This design was run with modified .lib files in place of the original ASAP7 PDK's. Gate delays, capacitances and power were changed (see the excerpt below), so these are not the results of the original ASAP7. The PDK's .lef, .gds and wire RC files are unchanged.

[src/rtl/multicycle_control_if.sv]
// Controller <-> datapath bundle for the multicycle control unit: opcode and
// memory handshake into the controller, datapath selects and status out.
interface multicycle_control_if #(
  parameter int OP_WIDTH  = 6,
  parameter int CNT_WIDTH = 16
);
  logic [OP_WIDTH-1:0]  opcode;
  logic                 mem_ready;
  logic                 mem_read;
  logic                 mem_write;
  logic                 iord;
  logic                 ir_write;
  logic                 pc_write;
  logic                 pc_write_cond;
  logic                 branch_ne;
  logic [1:0]           pc_source;
  logic [1:0]           alu_src_b;
  logic [1:0]           alu_op;
  logic                 alu_src_a;
  logic                 reg_dst;
  logic                 mem_to_reg;
  logic                 reg_write;
  logic [3:0]           state;
  logic                 illegal_op;
  logic [CNT_WIDTH-1:0] instr_cnt;

  modport master (
    input  opcode, mem_ready,
    output mem_read, mem_write, iord, ir_write, pc_write, pc_write_cond,
           branch_ne, pc_source, alu_src_b, alu_op, alu_src_a, reg_dst,
           mem_to_reg, reg_write, state, illegal_op, instr_cnt
  );

  modport slave (
    output opcode, mem_ready,
    input  mem_read, mem_write, iord, ir_write, pc_write, pc_write_cond,
           branch_ne, pc_source, alu_src_b, alu_op, alu_src_a, reg_dst,
           mem_to_reg, reg_write, state, illegal_op, instr_cnt
  );
endinterface

[src/rtl/multicycle_control.sv]
// Multicycle MIPS-style control FSM (S0..S11) with retired-instruction counter.
// Define MCTRL_BNE_EN to decode opcode 000101 (bne) through the branch state.
module multicycle_control #(
  parameter int OP_WIDTH  = 6,
  parameter int CNT_WIDTH = 16
) (
  input logic                 clk,
  input logic                 rst_n,
  multicycle_control_if.master bus
);

`ifdef MCTRL_BNE_EN
  localparam bit BNE_EN = 1'b1;
`else
  localparam bit BNE_EN = 1'b0;
`endif

  localparam logic [OP_WIDTH-1:0] OP_R    = OP_WIDTH'(6'b000000);
  localparam logic [OP_WIDTH-1:0] OP_LW   = OP_WIDTH'(6'b100011);
  localparam logic [OP_WIDTH-1:0] OP_SW   = OP_WIDTH'(6'b101011);
  localparam logic [OP_WIDTH-1:0] OP_BEQ  = OP_WIDTH'(6'b000100);
  localparam logic [OP_WIDTH-1:0] OP_BNE  = OP_WIDTH'(6'b000101);
  localparam logic [OP_WIDTH-1:0] OP_J    = OP_WIDTH'(6'b000010);
  localparam logic [OP_WIDTH-1:0] OP_ADDI = OP_WIDTH'(6'b001000);

  typedef enum logic [3:0] {
    S_FETCH  = 4'd0,  S_DECODE = 4'd1,  S_MEMADR = 4'd2,  S_MEMRD  = 4'd3,
    S_MEMWB  = 4'd4,  S_MEMWR  = 4'd5,  S_EXEC   = 4'd6,  S_ALUWB  = 4'd7,
    S_BRANCH = 4'd8,  S_JUMP   = 4'd9,  S_ADDIEX = 4'd10, S_ADDIWB = 4'd11
  } state_t;

  state_t               state_q;
  logic [OP_WIDTH-1:0]  opcode_q;
  logic                 illegal_q;
  logic [CNT_WIDTH-1:0] cnt_q;

  // NOTE: every register here is updated with <= so all next-state terms see
  // the pre-edge values regardless of statement order.
  always_ff @(posedge clk or negedge rst_n) begin
    if (!rst_n) begin
      state_q   <= S_FETCH;
      opcode_q  <= '0;
      illegal_q <= 1'b0;
      cnt_q     <= '0;
    end else begin
      illegal_q <= 1'b0;
      case (state_q)
        S_FETCH:  if (bus.mem_ready) state_q <= S_DECODE;
        S_DECODE: begin
          opcode_q <= bus.opcode;
          case (bus.opcode)
            OP_R:         state_q <= S_EXEC;
            OP_LW, OP_SW: state_q <= S_MEMADR;
            OP_BEQ:       state_q <= S_BRANCH;
            OP_J:         state_q <= S_JUMP;
            OP_ADDI:      state_q <= S_ADDIEX;
            default: begin
              if (BNE_EN && bus.opcode == OP_BNE) begin
                state_q <= S_BRANCH;
              end else begin
                state_q   <= S_FETCH;
                illegal_q <= 1'b1;
              end
            end
          endcase
        end
        // Only the decode-time copy steers lw/sw; the live opcode may have moved on.
        S_MEMADR: state_q <= (opcode_q == OP_LW) ? S_MEMRD : S_MEMWR;
        S_MEMRD:  if (bus.mem_ready) state_q <= S_MEMWB;
        S_MEMWR: begin
          if (bus.mem_ready) begin
            state_q <= S_FETCH;
            cnt_q   <= cnt_q + CNT_WIDTH'(1);
          end
        end
        S_EXEC:   state_q <= S_ALUWB;
        S_ADDIEX: state_q <= S_ADDIWB;
        S_MEMWB, S_ALUWB, S_BRANCH, S_JUMP, S_ADDIWB: begin
          state_q <= S_FETCH;
          cnt_q   <= cnt_q + CNT_WIDTH'(1);
        end
        default:  state_q <= S_FETCH;
      endcase
    end
  end

  // Outputs decode the registered state; only fetch also looks at mem_ready,
  // so the IR/PC load lands on the cycle the read actually completes.
  // NOTE: every output gets a default before the case so no latch is inferred.
  always_comb begin
    bus.mem_read      = 1'b0;
    bus.mem_write     = 1'b0;
    bus.iord          = 1'b0;
    bus.ir_write      = 1'b0;
    bus.pc_write      = 1'b0;
    bus.pc_write_cond = 1'b0;
    bus.branch_ne     = 1'b0;
    bus.pc_source     = 2'b00;
    bus.alu_src_b     = 2'b00;
    bus.alu_op        = 2'b00;
    bus.alu_src_a     = 1'b0;
    bus.reg_dst       = 1'b0;
    bus.mem_to_reg    = 1'b0;
    bus.reg_write     = 1'b0;
    case (state_q)
      S_FETCH: begin
        bus.mem_read  = 1'b1;
        bus.alu_src_b = 2'b01;
        bus.ir_write  = bus.mem_ready;
        bus.pc_write  = bus.mem_ready;
      end
      S_DECODE: bus.alu_src_b = 2'b11;
      S_MEMADR, S_ADDIEX: begin
        bus.alu_src_a = 1'b1;
        bus.alu_src_b = 2'b10;
      end
      S_MEMRD: begin
        bus.mem_read = 1'b1;
        bus.iord     = 1'b1;
      end
      S_MEMWB: begin
        bus.mem_to_reg = 1'b1;
        bus.reg_write  = 1'b1;
      end
      S_MEMWR: begin
        bus.mem_write = 1'b1;
        bus.iord      = 1'b1;
      end
      S_EXEC: begin
        bus.alu_src_a = 1'b1;
        bus.alu_op    = 2'b10;
      end
      S_ALUWB: begin
        bus.reg_dst   = 1'b1;
        bus.reg_write = 1'b1;
      end
      S_BRANCH: begin
        bus.alu_src_a     = 1'b1;
        bus.alu_op        = 2'b01;
        bus.pc_write_cond = 1'b1;
        bus.pc_source     = 2'b01;
        bus.branch_ne     = BNE_EN && (opcode_q == OP_BNE);
      end
      S_JUMP: begin
        bus.pc_write  = 1'b1;
        bus.pc_source = 2'b10;
      end
      S_ADDIWB: bus.reg_write = 1'b1;
      default: ;
    endcase
  end

  assign bus.state      = state_q;
  assign bus.illegal_op = illegal_q;
  assign bus.instr_cnt  = cnt_q;

endmodule

[src/flat_wrapper.sv]
// flat-port wrapper written by rule: the top's interface ports become plain ports
module multicycle_control_flat 
#(
  parameter int OP_WIDTH  = 6,
  parameter int CNT_WIDTH = 16
)
  (clk, rst_n, bus_opcode, bus_mem_ready, bus_mem_read, bus_mem_write, bus_iord, bus_ir_write, bus_pc_write, bus_pc_write_cond, bus_branch_ne, bus_pc_source, bus_alu_src_b, bus_alu_op, bus_alu_src_a, bus_reg_dst, bus_mem_to_reg, bus_reg_write, bus_state, bus_illegal_op, bus_instr_cnt);
  multicycle_control_if #(.OP_WIDTH(OP_WIDTH), .CNT_WIDTH(CNT_WIDTH)) bus_i ();
  input logic clk;
  input logic rst_n;
  input wire logic [$bits(bus_i.opcode)-1:0] bus_opcode;
  input wire logic [$bits(bus_i.mem_ready)-1:0] bus_mem_ready;
  output wire logic [$bits(bus_i.mem_read)-1:0] bus_mem_read;
  output wire logic [$bits(bus_i.mem_write)-1:0] bus_mem_write;
  output wire logic [$bits(bus_i.iord)-1:0] bus_iord;
  output wire logic [$bits(bus_i.ir_write)-1:0] bus_ir_write;
  output wire logic [$bits(bus_i.pc_write)-1:0] bus_pc_write;
  output wire logic [$bits(bus_i.pc_write_cond)-1:0] bus_pc_write_cond;
  output wire logic [$bits(bus_i.branch_ne)-1:0] bus_branch_ne;
  output wire logic [$bits(bus_i.pc_source)-1:0] bus_pc_source;
  output wire logic [$bits(bus_i.alu_src_b)-1:0] bus_alu_src_b;
  output wire logic [$bits(bus_i.alu_op)-1:0] bus_alu_op;
  output wire logic [$bits(bus_i.alu_src_a)-1:0] bus_alu_src_a;
  output wire logic [$bits(bus_i.reg_dst)-1:0] bus_reg_dst;
  output wire logic [$bits(bus_i.mem_to_reg)-1:0] bus_mem_to_reg;
  output wire logic [$bits(bus_i.reg_write)-1:0] bus_reg_write;
  output wire logic [$bits(bus_i.state)-1:0] bus_state;
  output wire logic [$bits(bus_i.illegal_op)-1:0] bus_illegal_op;
  output wire logic [$bits(bus_i.instr_cnt)-1:0] bus_instr_cnt;
  assign bus_i.opcode = bus_opcode;
  assign bus_i.mem_ready = bus_mem_ready;
  assign bus_mem_read = bus_i.mem_read;
  assign bus_mem_write = bus_i.mem_write;
  assign bus_iord = bus_i.iord;
  assign bus_ir_write = bus_i.ir_write;
  assign bus_pc_write = bus_i.pc_write;
  assign bus_pc_write_cond = bus_i.pc_write_cond;
  assign bus_branch_ne = bus_i.branch_ne;
  assign bus_pc_source = bus_i.pc_source;
  assign bus_alu_src_b = bus_i.alu_src_b;
  assign bus_alu_op = bus_i.alu_op;
  assign bus_alu_src_a = bus_i.alu_src_a;
  assign bus_reg_dst = bus_i.reg_dst;
  assign bus_mem_to_reg = bus_i.mem_to_reg;
  assign bus_reg_write = bus_i.reg_write;
  assign bus_state = bus_i.state;
  assign bus_illegal_op = bus_i.illegal_op;
  assign bus_instr_cnt = bus_i.instr_cnt;
  multicycle_control #(.OP_WIDTH(OP_WIDTH), .CNT_WIDTH(CNT_WIDTH)) u_core (.clk(clk), .rst_n(rst_n), .bus(bus_i));
endmodule
[config.mk]
export PLATFORM = asap7
export DESIGN_NAME = multicycle_control_flat
export DESIGN_NICKNAME = d
export VERILOG_FILES = /design/src/rtl/multicycle_control_if.sv /design/src/rtl/multicycle_control.sv /design/src/flat_wrapper.sv
export SDC_FILE = /design/constraint.sdc
export NUM_CORES = 1
export LEC_CHECK = 0
export ABC_AREA = 0
export BC_NLDM_LIB_FILES = /design/modified/asap7sc7p5t_AO_RVT_FF_nldm_211120.lib /design/modified/asap7sc7p5t_INVBUF_RVT_FF_nldm_220122.lib /design/modified/asap7sc7p5t_OA_RVT_FF_nldm_211120.lib /design/modified/asap7sc7p5t_SIMPLE_RVT_FF_nldm_211120.lib /design/modified/asap7sc7p5t_SEQ_RVT_FF_nldm_220123.lib
export BUFFER_PORTS_ARGS = -buffer_cell BUFx2_ASAP7_75t_R
export CORE_MARGIN = 1.5
export CORE_UTILIZATION = 25
export CORNER = BC
export CTS_CLUSTER_DIAMETER = 20
export CTS_CLUSTER_SIZE = 14
export DETAILED_ROUTE_END_ITERATION = 6
export GPL_ROUTABILITY_DRIVEN = 0
export PLACE_DENSITY_LB_ADDON = 0.05
export SYNTH_ARGS = -nofsm -noshare
export SYNTH_HDL_FRONTEND = slang
export SYNTH_SLANG_ARGS = --single-unit
[constraint.sdc]
# times in ps, capacitances in fF
create_clock -name clk -period 210 [get_ports clk]
set_clock_uncertainty 10 [all_clocks]
set_input_delay 10.5 -clock clk [delete_from_list [all_inputs] [get_ports clk]]
set_output_delay 10.5 -clock clk [all_outputs]
set_load 0.5 [all_outputs]
[asap7_excerpts/config.mk]
# Excerpt of asap7/config.mk
# The design's config.mk overrides what is set with ?=.
export DONT_USE_CELLS          = *x1p*_ASAP7* *xp*_ASAP7*
export DONT_USE_CELLS          += SDF* ICG*
export MIN_ROUTING_LAYER       ?= M2
export MIN_CLK_ROUTING_LAYER   ?= M4
export MAX_ROUTING_LAYER       ?= M7
[asap7_excerpts/tech.lef]
# Excerpt of asap7/lef/asap7_tech_1x_201209.lef
LAYER M1
  TYPE ROUTING ;
  DIRECTION VERTICAL ;
  PITCH 0.036 ;
  WIDTH 0.018 ;
END M1
LAYER M2
  TYPE ROUTING ;
  DIRECTION HORIZONTAL ;
  WIDTH 0.018 ;
  PITCH 0.045 0.036 ;
END M2
LAYER M3
  TYPE ROUTING ;
  DIRECTION VERTICAL ;
  PITCH 0.036 ;
  WIDTH 0.018 ;
END M3
LAYER M4
  TYPE ROUTING ;
  DIRECTION HORIZONTAL ;
  PITCH 0.048 ;
  WIDTH 0.024 ;
END M4
LAYER M5
  TYPE ROUTING ;
  DIRECTION VERTICAL ;
  PITCH 0.048 ;
  WIDTH 0.024 ;
END M5
LAYER M6
  TYPE ROUTING ;
  DIRECTION HORIZONTAL ;
  PITCH 0.064 ;
  WIDTH 0.032 ;
END M6
LAYER M7
  TYPE ROUTING ;
  DIRECTION VERTICAL ;
  PITCH 0.064 ;
  WIDTH 0.032 ;
  TYPE ROUTING ;
  DIRECTION VERTICAL ;
END M7
# Excerpt of asap7/lef/asap7sc7p5t_28_R_1x_220121a.lef
SITE asap7sc7p5t
  CLASS CORE ;
  SIZE 0.054 BY 0.270 ;
END asap7sc7p5t
[asap7_excerpts/setRC.tcl]
# Excerpt of asap7/setRC.tcl
# Resistance in kohm and capacitance in fF, per um of wire. Final timing uses extracted values instead.
set_layer_rc -layer M2 -resistance 4.62311E-02 -capacitance 1.84542E-01
set_layer_rc -layer M3 -resistance 3.63251E-02 -capacitance 1.53955E-01
set_layer_rc -layer M4 -resistance 2.03083E-02 -capacitance 1.89434E-01
set_layer_rc -layer M5 -resistance 1.93005E-02 -capacitance 1.71593E-01
set_layer_rc -layer M6 -resistance 1.18619E-02 -capacitance 1.76146E-01
set_layer_rc -layer M7 -resistance 1.25311E-02 -capacitance 1.47030E-01
set_wire_rc -signal -resistance 3.23151E-02 -capacitance 1.73323E-01
set_wire_rc -clock -resistance 5.13971E-02 -capacitance 1.44549E-01
[asap7_excerpts/modified/cells.lib]
/* modified .lib (not the original values) */
/* Excerpt of the modified library that the flow read. It holds, for a selection of cell families,
   the type with the most total area after synthesis of the first run. It also covers part of the
   worst setup path after synthesis of the first run. Delay tables are given for some arcs of that
   path, cut to the rows and columns near its slews and loads. Further tables are examples, with
   their first few index points only. Units and nominal conditions, the same in each file, are given
   once. Everything else is left out. */
/* /design/modified/asap7sc7p5t_AO_RVT_FF_nldm_211120.lib (modified) */
library (asap7sc7p5t_AO_RVT_FF_nldm_211120) {
  delay_model : table_lookup;
  capacitive_load_unit (1,ff);
  leakage_power_unit : "1pW";
  time_unit : "1ps";
  voltage_unit : "1V";
  nom_voltage : 0.77;
  lu_table_template (delay_template_7x7_x1) {
    variable_1 : input_net_transition;
    variable_2 : total_output_net_capacitance;
  }
  cell (AO21x1_ASAP7_75t_R) {
    area : 0.08748;
    leakage_power () {
      value : 38.5471;
    }
    pin (Y) {
      direction : output;
      function : "(A1 * A2) + (B)";
      timing () {
        related_pin : "A1";
        timing_sense : positive_unate;
        timing_type : combinational;
        cell_rise (delay_template_7x7_x1) {
          index_1 ("5, 10");
          index_2 ("0.72, 1.44, 2.88");
          values ( \
            "12.7977, 15.1586, 19.3874", \
            "13.709, 16.0737, 20.2968" \
          );
        }
      }
    }
    pin (A1) {
      direction : input;
      capacitance : 0.582808;
    }
    pin (A2) {
      direction : input;
      capacitance : 0.596123;
    }
    pin (B) {
      direction : input;
      capacitance : 0.596395;
    }
  }
}
/* /design/modified/asap7sc7p5t_INVBUF_RVT_FF_nldm_220122.lib (modified) */
library (asap7sc7p5t_INVBUF_RVT_FF_nldm_211120) {
  lu_table_template (delay_template_7x7_x1) {
    variable_1 : input_net_transition;
    variable_2 : total_output_net_capacitance;
  }
  power_lut_template (power_template_7x7_x1) {
    variable_1 : input_transition_time;
    variable_2 : total_output_net_capacitance;
  }
  cell (BUFx2_ASAP7_75t_R) {
    area : 0.0729;
    leakage_power () {
      value : 43.4893;
    }
    pin (Y) {
      direction : output;
      function : "A";
    }
    pin (A) {
      direction : input;
      capacitance : 0.582812;
    }
  }
  cell (BUFx6f_ASAP7_75t_R) {
    area : 0.1458;
    pin (Y) {
      direction : output;
      function : "A";
      timing () {
        related_pin : "A";
        timing_sense : positive_unate;
        timing_type : combinational;
        cell_rise (delay_template_7x7_x1) {
          index_1 ("20, 40");
          index_2 ("5.76, 11.52, 23.04");
          values ( \
            "15.4701, 18.1315, 23.0689", \
            "18.6743, 21.4024, 26.338" \
          );
        }
      }
    }
    pin (A) {
      direction : input;
      capacitance : 1.34649;
    }
  }
  cell (INVx1_ASAP7_75t_R) {
    area : 0.04374;
    leakage_power () {
      value : 21.5267;
    }
    pin (Y) {
      direction : output;
      function : "!A";
      timing () {
        related_pin : "A";
        timing_sense : negative_unate;
        timing_type : combinational;
        cell_rise (delay_template_7x7_x1) {
          index_1 ("20, 40");
          index_2 ("0.72, 1.44, 2.88");
          values ( \
            "7.29653, 9.70586, 13.5024", \
            "9.72938, 12.9244, 18.0102" \
          );
        }
      }
      internal_power () {
        related_pin : "A";
        rise_power (power_template_7x7_x1) {
          index_1 ("5, 10, 20");
          index_2 ("0.72, 1.44, 2.88");
          values ( \
            "0.224804, 0.231528, 0.237044", \
            "0.216448, 0.220494, 0.22459", \
            "0.219367, 0.220948, 0.222267" \
          );
        }
      }
    }
    pin (A) {
      direction : input;
      capacitance : 0.656367;
    }
  }
}
/* /design/modified/asap7sc7p5t_OA_RVT_FF_nldm_211120.lib (modified) */
library (asap7sc7p5t_OA_RVT_FF_nldm_211120) {
  lu_table_template (delay_template_7x7_x1) {
    variable_1 : input_net_transition;
    variable_2 : total_output_net_capacitance;
  }
  cell (OA21x2_ASAP7_75t_R) {
    area : 0.10206;
    leakage_power () {
      value : 68.6679;
    }
    pin (Y) {
      direction : output;
      function : "(A1 * B) + (A2 * B)";
      timing () {
        related_pin : "A1";
        timing_sense : positive_unate;
        timing_type : combinational;
        cell_rise (delay_template_7x7_x1) {
          index_1 ("5, 10");
          index_2 ("1.44, 2.88");
          values ( \
            "13.4131, 15.5833", \
            "14.6664, 16.8371" \
          );
        }
      }
    }
    pin (A1) {
      direction : input;
      capacitance : 0.772946;
    }
    pin (A2) {
      direction : input;
      capacitance : 0.810612;
    }
    pin (B) {
      direction : input;
      capacitance : 0.795401;
    }
  }
}
/* /design/modified/asap7sc7p5t_SIMPLE_RVT_FF_nldm_211120.lib (modified) */
library (asap7sc7p5t_SIMPLE_RVT_FF_nldm_250407) {
  lu_table_template (delay_template_7x7) {
    variable_1 : input_net_transition;
    variable_2 : total_output_net_capacitance;
  }
  power_lut_template (power_template_7x7) {
    variable_1 : input_transition_time;
    variable_2 : total_output_net_capacitance;
  }
  cell (AND3x1_ASAP7_75t_R) {
    area : 0.08748;
    cell_leakage_power : 36.7549;
    leakage_power () {
      value : 36.7549;
    }
    pin (Y) {
      direction : output;
      function : "(A * B * C)";
    }
    pin (A) {
      direction : input;
      capacitance : 0.797053;
    }
    pin (B) {
      direction : input;
      capacitance : 0.747185;
    }
    pin (C) {
      direction : input;
      capacitance : 0.787409;
    }
  }
  cell (AND4x1_ASAP7_75t_R) {
    area : 0.10206;
    pin (Y) {
      direction : output;
      function : "(A * B * C * D)";
      timing () {
        related_pin : "B";
        timing_sense : positive_unate;
        timing_type : combinational;
        cell_rise (delay_template_7x7) {
          index_1 ("10, 20");
          index_2 ("0.72, 1.44, 2.88");
          values ( \
            "27.1976, 30.8915, 37.0764", \
            "29.7175, 33.4035, 39.5889" \
          );
        }
      }
    }
    pin (A) {
      direction : input;
      capacitance : 0.80226;
    }
    pin (B) {
      direction : input;
      capacitance : 0.748908;
    }
    pin (C) {
      direction : input;
      capacitance : 0.746775;
    }
    pin (D) {
      direction : input;
      capacitance : 0.768668;
    }
  }
  cell (NAND2x1_ASAP7_75t_R) {
    area : 0.08748;
    cell_leakage_power : 35.0509;
    leakage_power () {
      value : 35.0509;
    }
    pin (Y) {
      direction : output;
      function : "(!A) + (!B)";
      timing () {
        related_pin : "A";
        timing_sense : negative_unate;
        timing_type : combinational;
        cell_rise (delay_template_7x7) {
          index_1 ("5, 10, 20");
          index_2 ("0.72, 1.44, 2.88");
          values ( \
            "8.53043, 10.7329, 15.0142", \
            "10.3334, 12.549, 16.8595", \
            "13.5237, 16.16, 20.6404" \
          );
        }
      }
    }
    pin (A) {
      direction : input;
      capacitance : 1.01424;
    }
    pin (B) {
      direction : input;
      capacitance : 1.01572;
    }
  }
  cell (NOR2x1_ASAP7_75t_R) {
    area : 0.08748;
    cell_leakage_power : 27.065;
    leakage_power () {
      value : 27.065;
    }
    pin (Y) {
      direction : output;
      function : "(!A * !B)";
      timing () {
        related_pin : "A";
        timing_sense : negative_unate;
        timing_type : combinational;
        cell_rise (delay_template_7x7) {
          index_1 ("5, 10");
          index_2 ("0.72, 1.44");
          values ( \
            "6.72714, 8.60009", \
            "7.93548, 9.86821" \
          );
        }
      }
    }
    pin (A) {
      direction : input;
      capacitance : 1.1657;
    }
    pin (B) {
      direction : input;
      capacitance : 1.18148;
    }
  }
  cell (OR4x1_ASAP7_75t_R) {
    area : 0.10206;
    cell_leakage_power : 26.6331;
    leakage_power () {
      value : 26.6331;
    }
    pin (Y) {
      direction : output;
      function : "(A) + (B) + (C) + (D)";
      timing () {
        related_pin : "B";
        timing_sense : positive_unate;
        timing_type : combinational;
        cell_fall (delay_template_7x7) {
          index_1 ("10, 20, 40, 80");
          index_2 ("1.44, 2.88");
          values ( \
            "36.6565, 42.9089", \
            "39.4937, 45.7489", \
            "44.7625, 51.1124", \
            "52.9283, 59.4369" \
          );
        }
      }
    }
    pin (A) {
      direction : input;
      capacitance : 0.735762;
    }
    pin (B) {
      direction : input;
      capacitance : 0.687282;
    }
    pin (C) {
      direction : input;
      capacitance : 0.685814;
    }
    pin (D) {
      direction : input;
      capacitance : 0.706096;
    }
  }
  cell (TIEHIx1_ASAP7_75t_R) {
    area : 0.04374;
    cell_leakage_power : 0.665931;
    leakage_power () {
      value : 0.665931;
    }
    pin (H) {
      direction : output;
      function : "1";
    }
  }
  cell (XNOR2x2_ASAP7_75t_R) {
    area : 0.16038;
    cell_leakage_power : 63.2897;
    leakage_power () {
      value : 63.2897;
    }
    pin (Y) {
      direction : output;
      function : "(A * B) + (!A * !B)";
      timing () {
        related_pin : "B";
        timing_sense : non_unate;
        timing_type : combinational;
        cell_rise (delay_template_7x7) {
          index_1 ("10, 20");
          index_2 ("1.44, 2.88");
          values ( \
            "20.4431, 22.5733", \
            "22.9194, 25.0482" \
          );
        }
      }
      internal_power () {
        related_pin : "B";
        rise_power (power_template_7x7) {
          index_1 ("5, 10");
          index_2 ("1.44, 2.88, 5.76");
          values ( \
            "1.15313, 1.17133, 1.18678", \
            "1.14212, 1.15923, 1.17562" \
          );
        }
      }
    }
    pin (A) {
      direction : input;
      capacitance : 1.12553;
    }
    pin (B) {
      direction : input;
      capacitance : 1.05491;
    }
  }
}
/* /design/modified/asap7sc7p5t_SEQ_RVT_FF_nldm_220123.lib (modified) */
library (asap7sc7p5t_SEQ_RVT_FF_nldm_220123) {
  lu_table_template (delay_template_7x7) {
    variable_1 : input_net_transition;
    variable_2 : total_output_net_capacitance;
  }
  power_lut_template (passive_power_template_7x1) {
    variable_1 : input_transition_time;
  }
  cell (DFFASRHQNx1_ASAP7_75t_R) {
    area : 0.37908;
    leakage_power () {
      value : 154.444;
    }
    pin (QN) {
      direction : output;
      function : "IQN";
      timing () {
        related_pin : "CLK";
        timing_sense : non_unate;
        timing_type : rising_edge;
        cell_fall (delay_template_7x7) {
          index_1 ("5, 10, 20");
          index_2 ("2.88, 5.76, 11.52");
          values ( \
            "45.3539, 54.6982, 69.7679", \
            "46.8457, 56.1872, 71.2563", \
            "49.5661, 58.9081, 73.9746" \
          );
        }
      }
    }
    pin (CLK) {
      direction : input;
      capacitance : 0.49812;
      internal_power () {
        when : "(!D * !RESETN * !SETN * !QN)";
        rise_power (passive_power_template_7x1) {
          index_1 ("5, 10, 20");
          values ( \
            "0.331155, 0.326363, 0.321722" \
          );
        }
      }
    }
    pin (D) {
      direction : input;
      capacitance : 0.617195;
    }
    pin (RESETN) {
      direction : input;
      capacitance : 0.79488;
    }
    pin (SETN) {
      direction : input;
      capacitance : 1.15282;
    }
    ff (IQN,IQNN) {
      clear : "!SETN";
      clocked_on : "CLK";
      next_state : "!D";
      preset : "!RESETN";
    }
  }
}
(results with the modified .lib)
The excerpt's cells in the synthesized netlist of the first run
Cells by type
  DFFASRHQNx1: count 27, area 10.235 µm²
  XNOR2x2: count 12, area 1.925 µm²
  INVx1: count 31, area 1.356 µm²
  AND3x1: count 15, area 1.312 µm²
  NOR2x1: count 13, area 1.137 µm²
  AO21x1: count 12, area 1.050 µm²
  OR4x1: count 7, area 0.714 µm²
  BUFx2: count 7, area 0.510 µm²
  AND4x1: count 4, area 0.408 µm²
  OA21x2: count 4, area 0.408 µm²
  BUFx6f: count 2, area 0.292 µm²
  NAND2x1: count 3, area 0.262 µm²
  TIEHIx1: count 1, area 0.044 µm²
  types not in the excerpt (16): count 42, area 4.607 µm²
  all cells: count 180, area 24.261 µm²

Cell delays on the worst setup path before layout of the first run
No wires, ideal clock.
Launch
  path kind: register to register
  clock arrival at the launching flip-flop: 0.0 ps
Arcs
  DFFASRHQNx1: timing arc CLK to QN, edges rise to fall, input transition 0.0 ps, fanout 5, output load 4.44 fF, cell delay 48.9 ps
  OR4x1: timing arc B to Y, edges fall to fall, input transition 33.2 ps, fanout 3, output load 2.05 fF, cell delay 45.6 ps
  INVx1: timing arc A to Y, edges fall to rise, input transition 22.7 ps, fanout 1, output load 0.68 fF, cell delay 7.5 ps
  AND5x1: timing arc E to Y, edges rise to rise, input transition 8.8 ps, fanout 2, output load 2.09 fF, cell delay 43.0 ps
  BUFx6f: timing arc A to Y, edges rise to rise, input transition 25.9 ps, fanout 10, output load 8.37 fF, cell delay 17.6 ps
  AND4x1: timing arc B to Y, edges rise to rise, input transition 11.1 ps, fanout 1, output load 1.05 fF, cell delay 29.2 ps
  XNOR2x2: timing arc B to Y, edges rise to rise, input transition 16.2 ps, fanout 1, output load 0.62 fF, cell delay 20.8 ps
End of the path
  data arrival time: 212.7 ps
  required time: 185.8 ps
  slack: -26.9 ps

(results with the modified .lib)
==> results of run 1 <==
-- per-layer routing --
metal,vias to the layer above,track usage
M7,-,0
M6,0,0
M5,0,0.00940
M4,31,0.0132
M3,88,0.0960
M2,1110,0.0936
M1,832,-
-- timing repair --
item                                    CTS  global route
setup buffers                             5            13
gates resized for setup                  13            10
gates cloned                              1             0
hold buffers                             14             2
pin swaps                                17            12
hold endpoints to repair                 34             3
endpoints found under the setup margin   21            25
-- final cells by class --
cell class | instances | area (µm²) | share of cell area
sequential | 27 | 10.2 | 0.275
timing repair buffer | 108 | 9.11 | 0.245
tie | 28 | 1.22 | 0.0329
multi-input combinational | 111 | 12.6 | 0.339
clock buffer | 4 | 0.452 | 0.0122
tap | 72 | 2.10 | 0.0564
inverter | 32 | 1.44 | 0.0388
-- power groups by stage --
| stage | registers [µW] | logic, µW | clock network, µW |
|---|---|---|---|
| after detailed placement | 240 | 277 | 0 |
| after CTS | 235 | 300 | 143 |
| after global placement | 241 | 277 | 0 |
| after global routing | 238 | 332 | 146 |
| final | 235 | 317 | 139 |
| after floorplan | 248 | 153 | 0 |
-- metrics by stage --
step	util	total power, µW	worst slack (ps)	setup TNS (ps)
after floorplan	-	401	-15.4	-123
after global placement	0.343	518	-15.1	-109
after detailed placement	0.343	517	-18.1	-123
after global routing	0.389	716	-13.5	-162
after CTS	0.373	678	-11.7	-98.6
final	0.389	690	-9.50	-84.8
-- worst register-to-register path: cells and delay by family (launching register included) --
family	cells	stage delay (ps)
flops	1	45
buf+inv	1	17
xor+xnor	1	20
simple gates	3	118
-- state kept, by name, indices dropped and copies added, names as in the netlist --
name,cells
u_core.opcode_q,6
u_core.bus.instr_cnt,16
u_core.bus.state,4
u_core.bus.illegal_op,1
-- cell families (layout without fill, tap and decap cells) --
group | Yosys count | after routing | synth area share
AOI/OAI and AO/OA | 27 | 27 | 0.124
xor gates and xnor gates | 14 | 14 | 0.0925
buffers and inverters | 41 | 144 | 0.0913
DFF | 27 | 27 | 0.422
other | 2 | 28 | 0.00361
and+or+nand+nor | 69 | 70 | 0.267
-- cells in the final DEF, fill, tap and decap left out, types with 5 or more instances in the layout --
master | Yosys | final
BUFx3 | 0 | 40
NOR2x1 | 13 | 13
TIEHIx1 | 1 | 27
XNOR2x2 | 12 | 12
AND3x1 | 15 | 15
AO21x1 | 12 | 12
BUFx6f | 2 | 9
AND2x4 | 0 | 5
AND2x2 | 13 | 8
OR4x1 | 7 | 6
DFFASRHQNx1 | 27 | 27
BUFx2 | 7 | 62
INVx1 | 31 | 29
-- worst paths after layout --
kind,start,endpoint,slack (ps)
max,u_core.bus.state[2]$_DFFE_PN0P_,u_core.bus.instr_cnt[10]$_DFFE_PN0P_,-9
min,bus_opcode[0],u_core.opcode_q[0]$_DFFE_PN0P_,3
max reg2reg,u_core.bus.state[2]$_DFFE_PN0P_,u_core.bus.instr_cnt[10]$_DFFE_PN0P_,-9
min reg2reg,u_core.opcode_q[3]$_DFFE_PN0P_,u_core.opcode_q[3]$_DFFE_PN0P_,38
max in group asynchronous,rst_n,u_core.opcode_q[4]$_DFFE_PN0P_,154
min in group asynchronous,rst_n,u_core.bus.instr_cnt[12]$_DFFE_PN0P_,8
==> flow_summary_export.csv, run 1 <==
group,metric,value,unit
critical_path,startpoint_type,"flip-flop",
clock_network,cts_tree,"built",
synth,synth_cell_type_count,29,
critical_path,path_buf_inv,1,
layout,layout.nets,320,
floorplan,dieHeight,12.9,µm
run_status,status,"complete, but fails checks",
clock_network,clockBufferDepth,2,
routing,vias,2061,
clock_network,numCtsBuffers,3,
layout,final_cell_area,37.2,µm²
floorplan,ioPinCount,47,
critical_path,cp_cell_sequence,"BUFx3, OR4x2, AND5x2, AND4x1, XNOR2x2",
critical_path,end_kind,"flip-flop",
synth,synthesis.area,24.3,µm²
synth,ys_async_sr_fraction,1.00,
critical_path,critPathRequiredTime,224,ps
sta,hold-worst-slack,2.95,ps
flow_run,maxCapViolCount,0,
sta,setup_viol,14,
global_routing,grt_pass1_wl,962,µm
power_and_ir_drop,intPower,486,µW
routing,ant_nets,0,
floorplan,dieArea,165,µm²
sta,hold_violations,0,
synth,yosysSeqAreaShare,0.422,
power_and_ir_drop,swShare,0.296,
power_and_ir_drop,p_comb_frac,0.459,
sta,worstMarginPinSlew,88.8,ps
sta,fin_ws,-9.50,ps
routing,viasPerCell,5.40,
critical_path,cp_data_arrival_time,233,ps
synth,synth_most_common_cell,"INVx1",
critical_path,crit_family,"simple AND/OR/NAND/NOR gates",
synth,synthTopCellsByArea,"DFFASRHQNx1 (42%), XNOR2x2 (7.9%), INVx1 (5.6%)",
synth,synth_seq_cells,27,
global_routing,grt.total_usage,0.0441,
power_and_ir_drop,power_density,18600,mW/mm²
routing,totalWireLength,598,µm
global_routing,grt_max_degree,28,
power_and_ir_drop,leakage,0.0132,µW
place,place_area,32.7,µm²
sta,finalCritPeriodShare,1.05,
synth,yosysWarningCount,1,
power_and_ir_drop,clockPowerShare,0.201,
critical_path,ff2ff_path_depth,5,
critical_path,crit_fanout,5,
clock_network,worstSkewPairLatency,36,ps
routing,wire_per_inst,1.57,µm
critical_path,crit_cells,5,
sta,rsz0062_at_grt,"yes",
critical_path,worstSetupPathType,"reg2reg",
floorplan,dieWidth,12.9,µm
routing,dr.first_iter.drc_count,48,
run_status,failed_checks,"negative setup slack",
sta,fmax,4560,MHz
layout,final_cells,382,
synth,synth_top_area_cell,"DFFASRHQNx1",
place,portBuffers,45,
synth,synth_cells,180,
synth,synth.top_cell.area_share,0.422,
layout,diodes,0,
sta,slew_headroom,0.722,
sta,min_period,219,ps
routing,wl_m2,238,µm
critical_path,crit_path_top_delay_cell,"OR4x2",
routing,first_pass_iters,2,
clock_network,clk_pin_slew,29,ps
global_routing,grt.overflow.total,0,
sta,slew_viol_final,0,
floorplan,start_util,0.254,
floorplan,core_area,95.5,µm²
min_path,holdPathStages,4,
layout,fillerInstances,533,
synth,avgSynthCellArea,0.135,µm²
min_path,hp-class,"in2reg",
floorplan,fp-row-count,36,
synth,synth_ff_type,"DFFASRHQNx1",
place,place_inst,343,
routing,drc,0,
clock_network,cts.sinks,27,
clock_network,root_buffer,"BUFx2",
synth,synth_commonest_cells,"INVx1 (31), DFFASRHQNx1 (27), AND3x1 (15)",
critical_path,critPathMaxStageDelay,53,ps
clock_network,cts_max_level,1,
global_routing,grt_pass1_vias,2007,
routing,m3WireLength,309,µm
layout,drive_above_1_share,0.500,
power_and_ir_drop,p_switching,204,µW
routing,highest_layer,"M5",
place,dp.final_hpwl,456,µm
power_and_ir_drop,pwr-share-seq,0.340,
routing,wl_m4,29,µm
layout,syn2layout_area_growth,53.3,%
power_and_ir_drop,vdd_drop_max,6980,µV
Power figures use the tool's default switching activity.
==> run 2: changes to the inputs <==
CORE_UTILIZATION = 49   (was 25)
(results with the modified .lib)
==> run 2 against run 1 <==
The flow still finishes with violations (negative setup slack). Final cell count down 8.4%. Via count rose by 3.9%. Highest routed layer unchanged. Clock power decreased by 31%. First-iteration DRC count decreased by 65%. Flip-flop and latch count unchanged. Power fell by 9.8%. Register-to-register slack worse by 4 ps. Sequential share of layout area grew 1.6 points. Global-route usage grew 2.4 points.
==> flow_summary_export.csv, run 2 (synthesis results as in run 1) <==
group,metric,value,unit
routing,vias,2141,
clock_network,numCtsBuffers,3,
min_path,hp-class,"in2reg",
floorplan,dieArea,101,µm²
layout,fillerInstances,277,
critical_path,crit_fanout,2,
floorplan,dieWidth,10.0,µm
floorplan,dieHeight,10.0,µm
critical_path,reg2reg_to,"u_core.bus.instr_cnt[14]$_DFFE_PN0P_",
power_and_ir_drop,power_density,17700,mW/mm²
layout,drive_above_1_share,0.477,
critical_path,worst_r2r_startpoint,"u_core.bus.instr_cnt[10]$_DFFE_PN0P_",
layout,final_cells,350,
layout,diodes,0,
layout,final_cell_mix,"BUFx2 (61), BUFx3 (35), INVx1 (30)",
clock_network,cts.sinks,27,
sta,worstMarginPinSlew,73.8,ps
sta,fin_ws,-13.4,ps
run_status,status,"complete, but fails checks",
power_and_ir_drop,leakage,0.0124,µW
sta,setup_viol,13,
routing,wl_m4,54,µm
clock_network,clockBufferDepth,2,
critical_path,endpoint,"u_core.bus.instr_cnt[14]$_DFFE_PN0P_",
critical_path,end_kind,"flip-flop",
routing,totalWireLength,556,µm
clock_network,clk_pin_slew,33,ps
clock_network,worstSkewPairLatency,35,ps
run_status,failed_checks,"negative setup slack",
sta,hold_violations,0,
floorplan,core_area,47.4,µm²
critical_path,critPathRequiredTime,226,ps
routing,wire_per_inst,1.59,µm
sta,rsz0062_at_grt,"yes",
critical_path,cp_data_arrival_time,239,ps
routing,wl_m2,202,µm
place,place_inst,320,
layout,final_common_cell,"BUFx2",
layout,layout.nets,310,
place,portBuffers,45,
clock_network,cts_tree,"built",
layout,syn2layout_area_growth,44.8,%
critical_path,crit_path_start,"u_core.bus.instr_cnt[10]$_DFFE_PN0P_",
power_and_ir_drop,vdd_drop_max,4520,µV
floorplan,ioPinCount,47,
global_routing,grt.overflow.total,0,
global_routing,grt.total_usage,0.0680,
clock_network,root_buffer,"BUFx2",
routing,m3WireLength,271,µm
flow_run,maxCapViolCount,0,
critical_path,startpoint_type,"flip-flop",
sta,fmax,4480,MHz
sta,slew_headroom,0.769,
sta,min_period,223,ps
layout,multi_input_area,12.4,µm²
floorplan,fp-row-count,25,
floorplan,start_util,0.512,
sta,hold-worst-slack,1.39,ps
global_routing,grt_max_degree,28,
place,dp.final_hpwl,412,µm
sta,slew_viol_final,0,
routing,ant_nets,0,
global_routing,grt_pass1_wl,901,µm
critical_path,worstSetupPathType,"reg2reg",
routing,drc,0,
layout,largest_reg_flops,16,
routing,dr.first_iter.drc_count,17,
routing,viasPerCell,6.12,
global_routing,grt_pass1_vias,1973,
layout,ff_latch_area,10.2,µm²
critical_path,r2r_slack,-13,ps
critical_path,ff2ff_path_depth,4,
routing,first_pass_iters,4,
sta,finalCritPeriodShare,1.06,
clock_network,cts_max_level,1,
==> run 2: how the worst min path moves through the flow <==
stage / startpoint / to / slack, ps / cells past startpoint
after floorplan: rst_n / u_core.bus.illegal_op$_DFF_PN0_ / -16 / 0
after global placement: rst_n / u_core.bus.illegal_op$_DFF_PN0_ / 13 / 1
after detailed placement: rst_n / u_core.opcode_q[0]$_DFFE_PN0P_ / 13 / 1
after CTS: bus_opcode[4] / u_core.opcode_q[4]$_DFFE_PN0P_ / 0.8 / 4
after global routing: bus_opcode[4] / u_core.opcode_q[4]$_DFFE_PN0P_ / 0.4 / 4
final: bus_opcode[4] / u_core.opcode_q[4]$_DFFE_PN0P_ / 1 / 4
==> run 2: layout make-up <==
| cell class | instances | share of cell area |
|---|---|---|
| clock buffer | 3 | 0.00623 |
| clock inverter | 1 | 0.00249 |
| inverter | 32 | 0.0411 |
| multi-input combinational | 111 | 0.354 |
| sequential | 27 | 0.291 |
| tap | 50 | 0.0415 |
| tie | 28 | 0.0349 |
| timing repair buffer | 98 | 0.228 |
==> run 2: critical path: stages (launching register included) <==
cell	delay [ps]
DFFASRHQNx1	46
OR4x1	42
OR5x1	42
OR5x1	51
XNOR2x2	22
==> run 2: report_power, final <==
group	leakage [µW]	internal [µW]	switching (µW)
Combinational	0.00969	177	114
Sequential	0.00256	209	27.2
Clock	0.000108	34.7	60.6
Total	0.0124	421	202
==> run 2: timing repair <==
item                       in CTS  in global routing
cloned                          1                  0
hold buffers                   15                  0
setup endpoints to repair      21                 17
resized for setup              13                  4
setup buffers                   6                  5
pin swaps                      17                 19
hold endpoints to repair       34                  0
==> run 2: through the flow <==
step / util / cell area [µm²] / setup slack [ps] / TNS (ps) / total power, µW
after floorplan: - / 25.6 / -15.4 / -123 / 401
after global placement: 0.676 / 32.0 / -11.3 / -57.6 / 508
after detailed placement: 0.676 / 32.0 / -15.0 / -86.2 / 510
after CTS: 0.730 / 34.6 / -13.4 / -76.5 / 622
after global routing: 0.741 / 35.1 / -16.3 / -165 / 644
final: 0.741 / 35.1 / -13.4 / -112 / 623
==> run 2: metal layers <==
| metal | share of wire | up-vias | global-route usage |
|---|---|---|---|
| M7 | 0 | - | 0 |
| M6 | 0 | 0 | 0 |
| M5 | 0.050 | 0 | 0.0239 |
| M4 | 0.097 | 33 | 0.0235 |
| M3 | 0.49 | 135 | 0.131 |
| M2 | 0.36 | 1161 | 0.152 |
| M1 | - | 812 | - |
==> run 3: changes to the inputs <==
PLACE_DENSITY = 0.78   (was not set)
PLACE_DENSITY_LB_ADDON = not set   (was 0.05)
(results with the modified .lib)
==> run 3 against run 2 <==
The run ends with negative hold slack, negative setup slack unresolved. Sequential share of layout area is 0.65 points lower. Wire length shrank 1.4%. Sequential power barely moved. Flip-flop and latch count unchanged. Non-clock buffer count is 7 higher. Die area unchanged. Final cell count rose by 2.0%. Design area grew 2.3%. Count of clock-buffer cells in the layout did not move. Largest cell class unchanged. Highest routed layer unchanged.
==> flow_summary_export.csv, run 3 (synthesis results as in run 1) <==
group,metric,value,unit
sta,worstMarginPinSlew,78.3,ps
clock_network,cts_max_level,1,
layout,final_cell_mix,"BUFx2 (64), BUFx3 (38), INVx1 (28)",
floorplan,start_util,0.512,
place,place_area,32.1,µm²
global_routing,grt.overflow.total,0,
run_status,failed_checks,"negative hold slack, negative setup slack",
flow_run,maxCapViolCount,0,
floorplan,dieWidth,10.0,µm
critical_path,critPathRequiredTime,226,ps
critical_path,ff2ff_path_depth,4,
global_routing,grtUsagem2,0.136,
power_and_ir_drop,power_density,18400,mW/mm²
clock_network,cts_tree,"built",
routing,dr.first_iter.drc_count,36,
sta,fin_tns_setup,-94.5,ps
sta,slew_headroom,0.755,
global_routing,use_m3,0.139,
sta,fin_ws,-13.2,ps
critical_path,crit_path_start,"u_core.bus.instr_cnt[10]$_DFFE_PN0P_",
floorplan,core_area,47.4,µm²
run_status,status,"complete, but fails checks",
critical_path,worstSetupPathType,"reg2reg",
sta,hold_violations,1,
floorplan,ioPinCount,47,
global_routing,grt_pass1_vias,1993,
layout,layout.nets,317,
global_routing,grt.total_usage,0.0646,
layout,final_cells,357,
sta,rsz0062_at_grt,"yes",
clock_network,numCtsBuffers,3,
place,portBuffers,45,
critical_path,end_kind,"flip-flop",
sta,hold-worst-slack,-0.990,ps
floorplan,dieArea,101,µm²
critical_path,cp_data_arrival_time,239,ps
place,pre_cts_ws,-12.3,ps
layout,largest_reg_flops,16,
global_routing,grt.busiest_layer,"M3",
routing,wire_per_inst,1.54,µm
routing,vias,2166,
global_routing,grt_max_degree,28,
power_and_ir_drop,vdd_drop_max,5480,µV
global_routing,use_m4,0.0211,
global_routing,grt_pass1_wl,874,µm
clock_network,cts.sinks,27,
sta,min_period,223,ps
sta,fmax,4480,MHz
routing,ant_nets,0,
clock_network,clockBufferDepth,2,
routing,viasPerCell,6.07,
floorplan,dieHeight,10.0,µm
clock_network,root_buffer,"BUFx2",
clock_network,clk_pin_slew,34,ps
place,dp.final_hpwl,406,µm
routing,totalWireLength,548,µm
floorplan,fp-row-count,25,
critical_path,r2r_slack,-13,ps
critical_path,endpoint,"u_core.bus.instr_cnt[14]$_DFFE_PN0P_",
layout,syn2layout_area_growth,48.1,%
sta,finalCritPeriodShare,1.06,
routing,first_pass_iters,3,
min_path,hp-class,"in2async",
critical_path,reg2reg_to,"u_core.bus.instr_cnt[14]$_DFFE_PN0P_",
critical_path,crit_fanout,2,
layout,final_cell_area,35.9,µm²
place,place_inst,320,
layout,drive_above_1_share,0.498,
sta,slew_viol_final,0,
layout,final_common_cell,"BUFx2",
critical_path,worst_r2r_startpoint,"u_core.bus.instr_cnt[10]$_DFFE_PN0P_",
sta,setup_viol,13,
power_and_ir_drop,leakage,0.0127,µW
critical_path,startpoint_type,"flip-flop",
routing,drc,0,
clock_network,worstSkewPairLatency,36,ps
layout,diodes,0,
## run 3: cell count changes in the layout (fill, tap and decap cells not counted), moves of 2 or more
cell   delta
BUFx2     +3
INVx2     +2
INVx1     -2
BUFx3     +3
## run 3: final cells by class
cell class / instances / area, µm²
inverters: 32 / 1.49
flip-flops and latches: 27 / 10.2
multi-input cells: 111 / 12.6
clock buffers: 3 / 0.219
repair buffers: 105 / 8.62
well taps: 50 / 1.46
tie cells: 28 / 1.22
clock inverters: 1 / 0.117
fillers: 257 / 11.5
## run 3: how the worst min path moves through the flow
| stage | end | start | depth (start not counted) | slack (ps) |
|---|---|---|---|---|
| 2_1_floorplan | u_core.bus.illegal_op$_DFF_PN0_ | rst_n | 0 | -16 |
| 3_3_place_gp | u_core.bus.instr_cnt[3]$_DFFE_PN0P_ | rst_n | 1 | 14 |
| 3_5_place_dp | u_core.bus.instr_cnt[2]$_DFFE_PN0P_ | rst_n | 1 | 14 |
| 4_1_cts | u_core.bus.instr_cnt[2]$_DFFE_PN0P_ | rst_n | 4 | 0.6 |
| 5_1_grt | u_core.opcode_q[2]$_DFFE_PN0P_ | bus_opcode[2] | 4 | 0.3 |
| 6_report | u_core.bus.instr_cnt[2]$_DFFE_PN0P_ | rst_n | 4 | -1 |
## run 3: power breakdown
part           internal (µW)  switching (µW)  leakage [µW]
Clock                   37.1            63.4      0.000130
Sequential               209            27.6       0.00256
Combinational            203             120        0.0100
## run 3: layer usage
layer / vias up / wire, µm
M1: 825 / -
M2: 1152 / 195
M3: 152 / 276
M4: 37 / 51
M5: 0 / 24
M6: 0 / 0
M7: - / 0
## run 3: metrics by stage
stage / total power (µW) / util
global placement: 511 / 0.677
finish: 660 / 0.758
detailed placement: 513 / 0.677
global route: 681 / 0.758
CTS: 643 / 0.736
floorplan: 401 / -
## run 3: timing repair
| item | in CTS | in global routing |
|---|---|---|
| cloned | 1 | 1 |
| setup buffers | 7 | 7 |
| hold buffers | 16 | 1 |
| pin swaps | 16 | 8 |
| gates resized for setup | 11 | 9 |
| endpoints found under the hold margin | 34 | 1 |
| setup endpoints to repair | 19 | 20 |
## run 3: worst max-delay path, stage by stage, from the launching register on
cell and delay [ps]:
DFFASRHQNx1 46, OR4x1 42, OR5x1 42, OR5x1 51, XNOR2x2 22
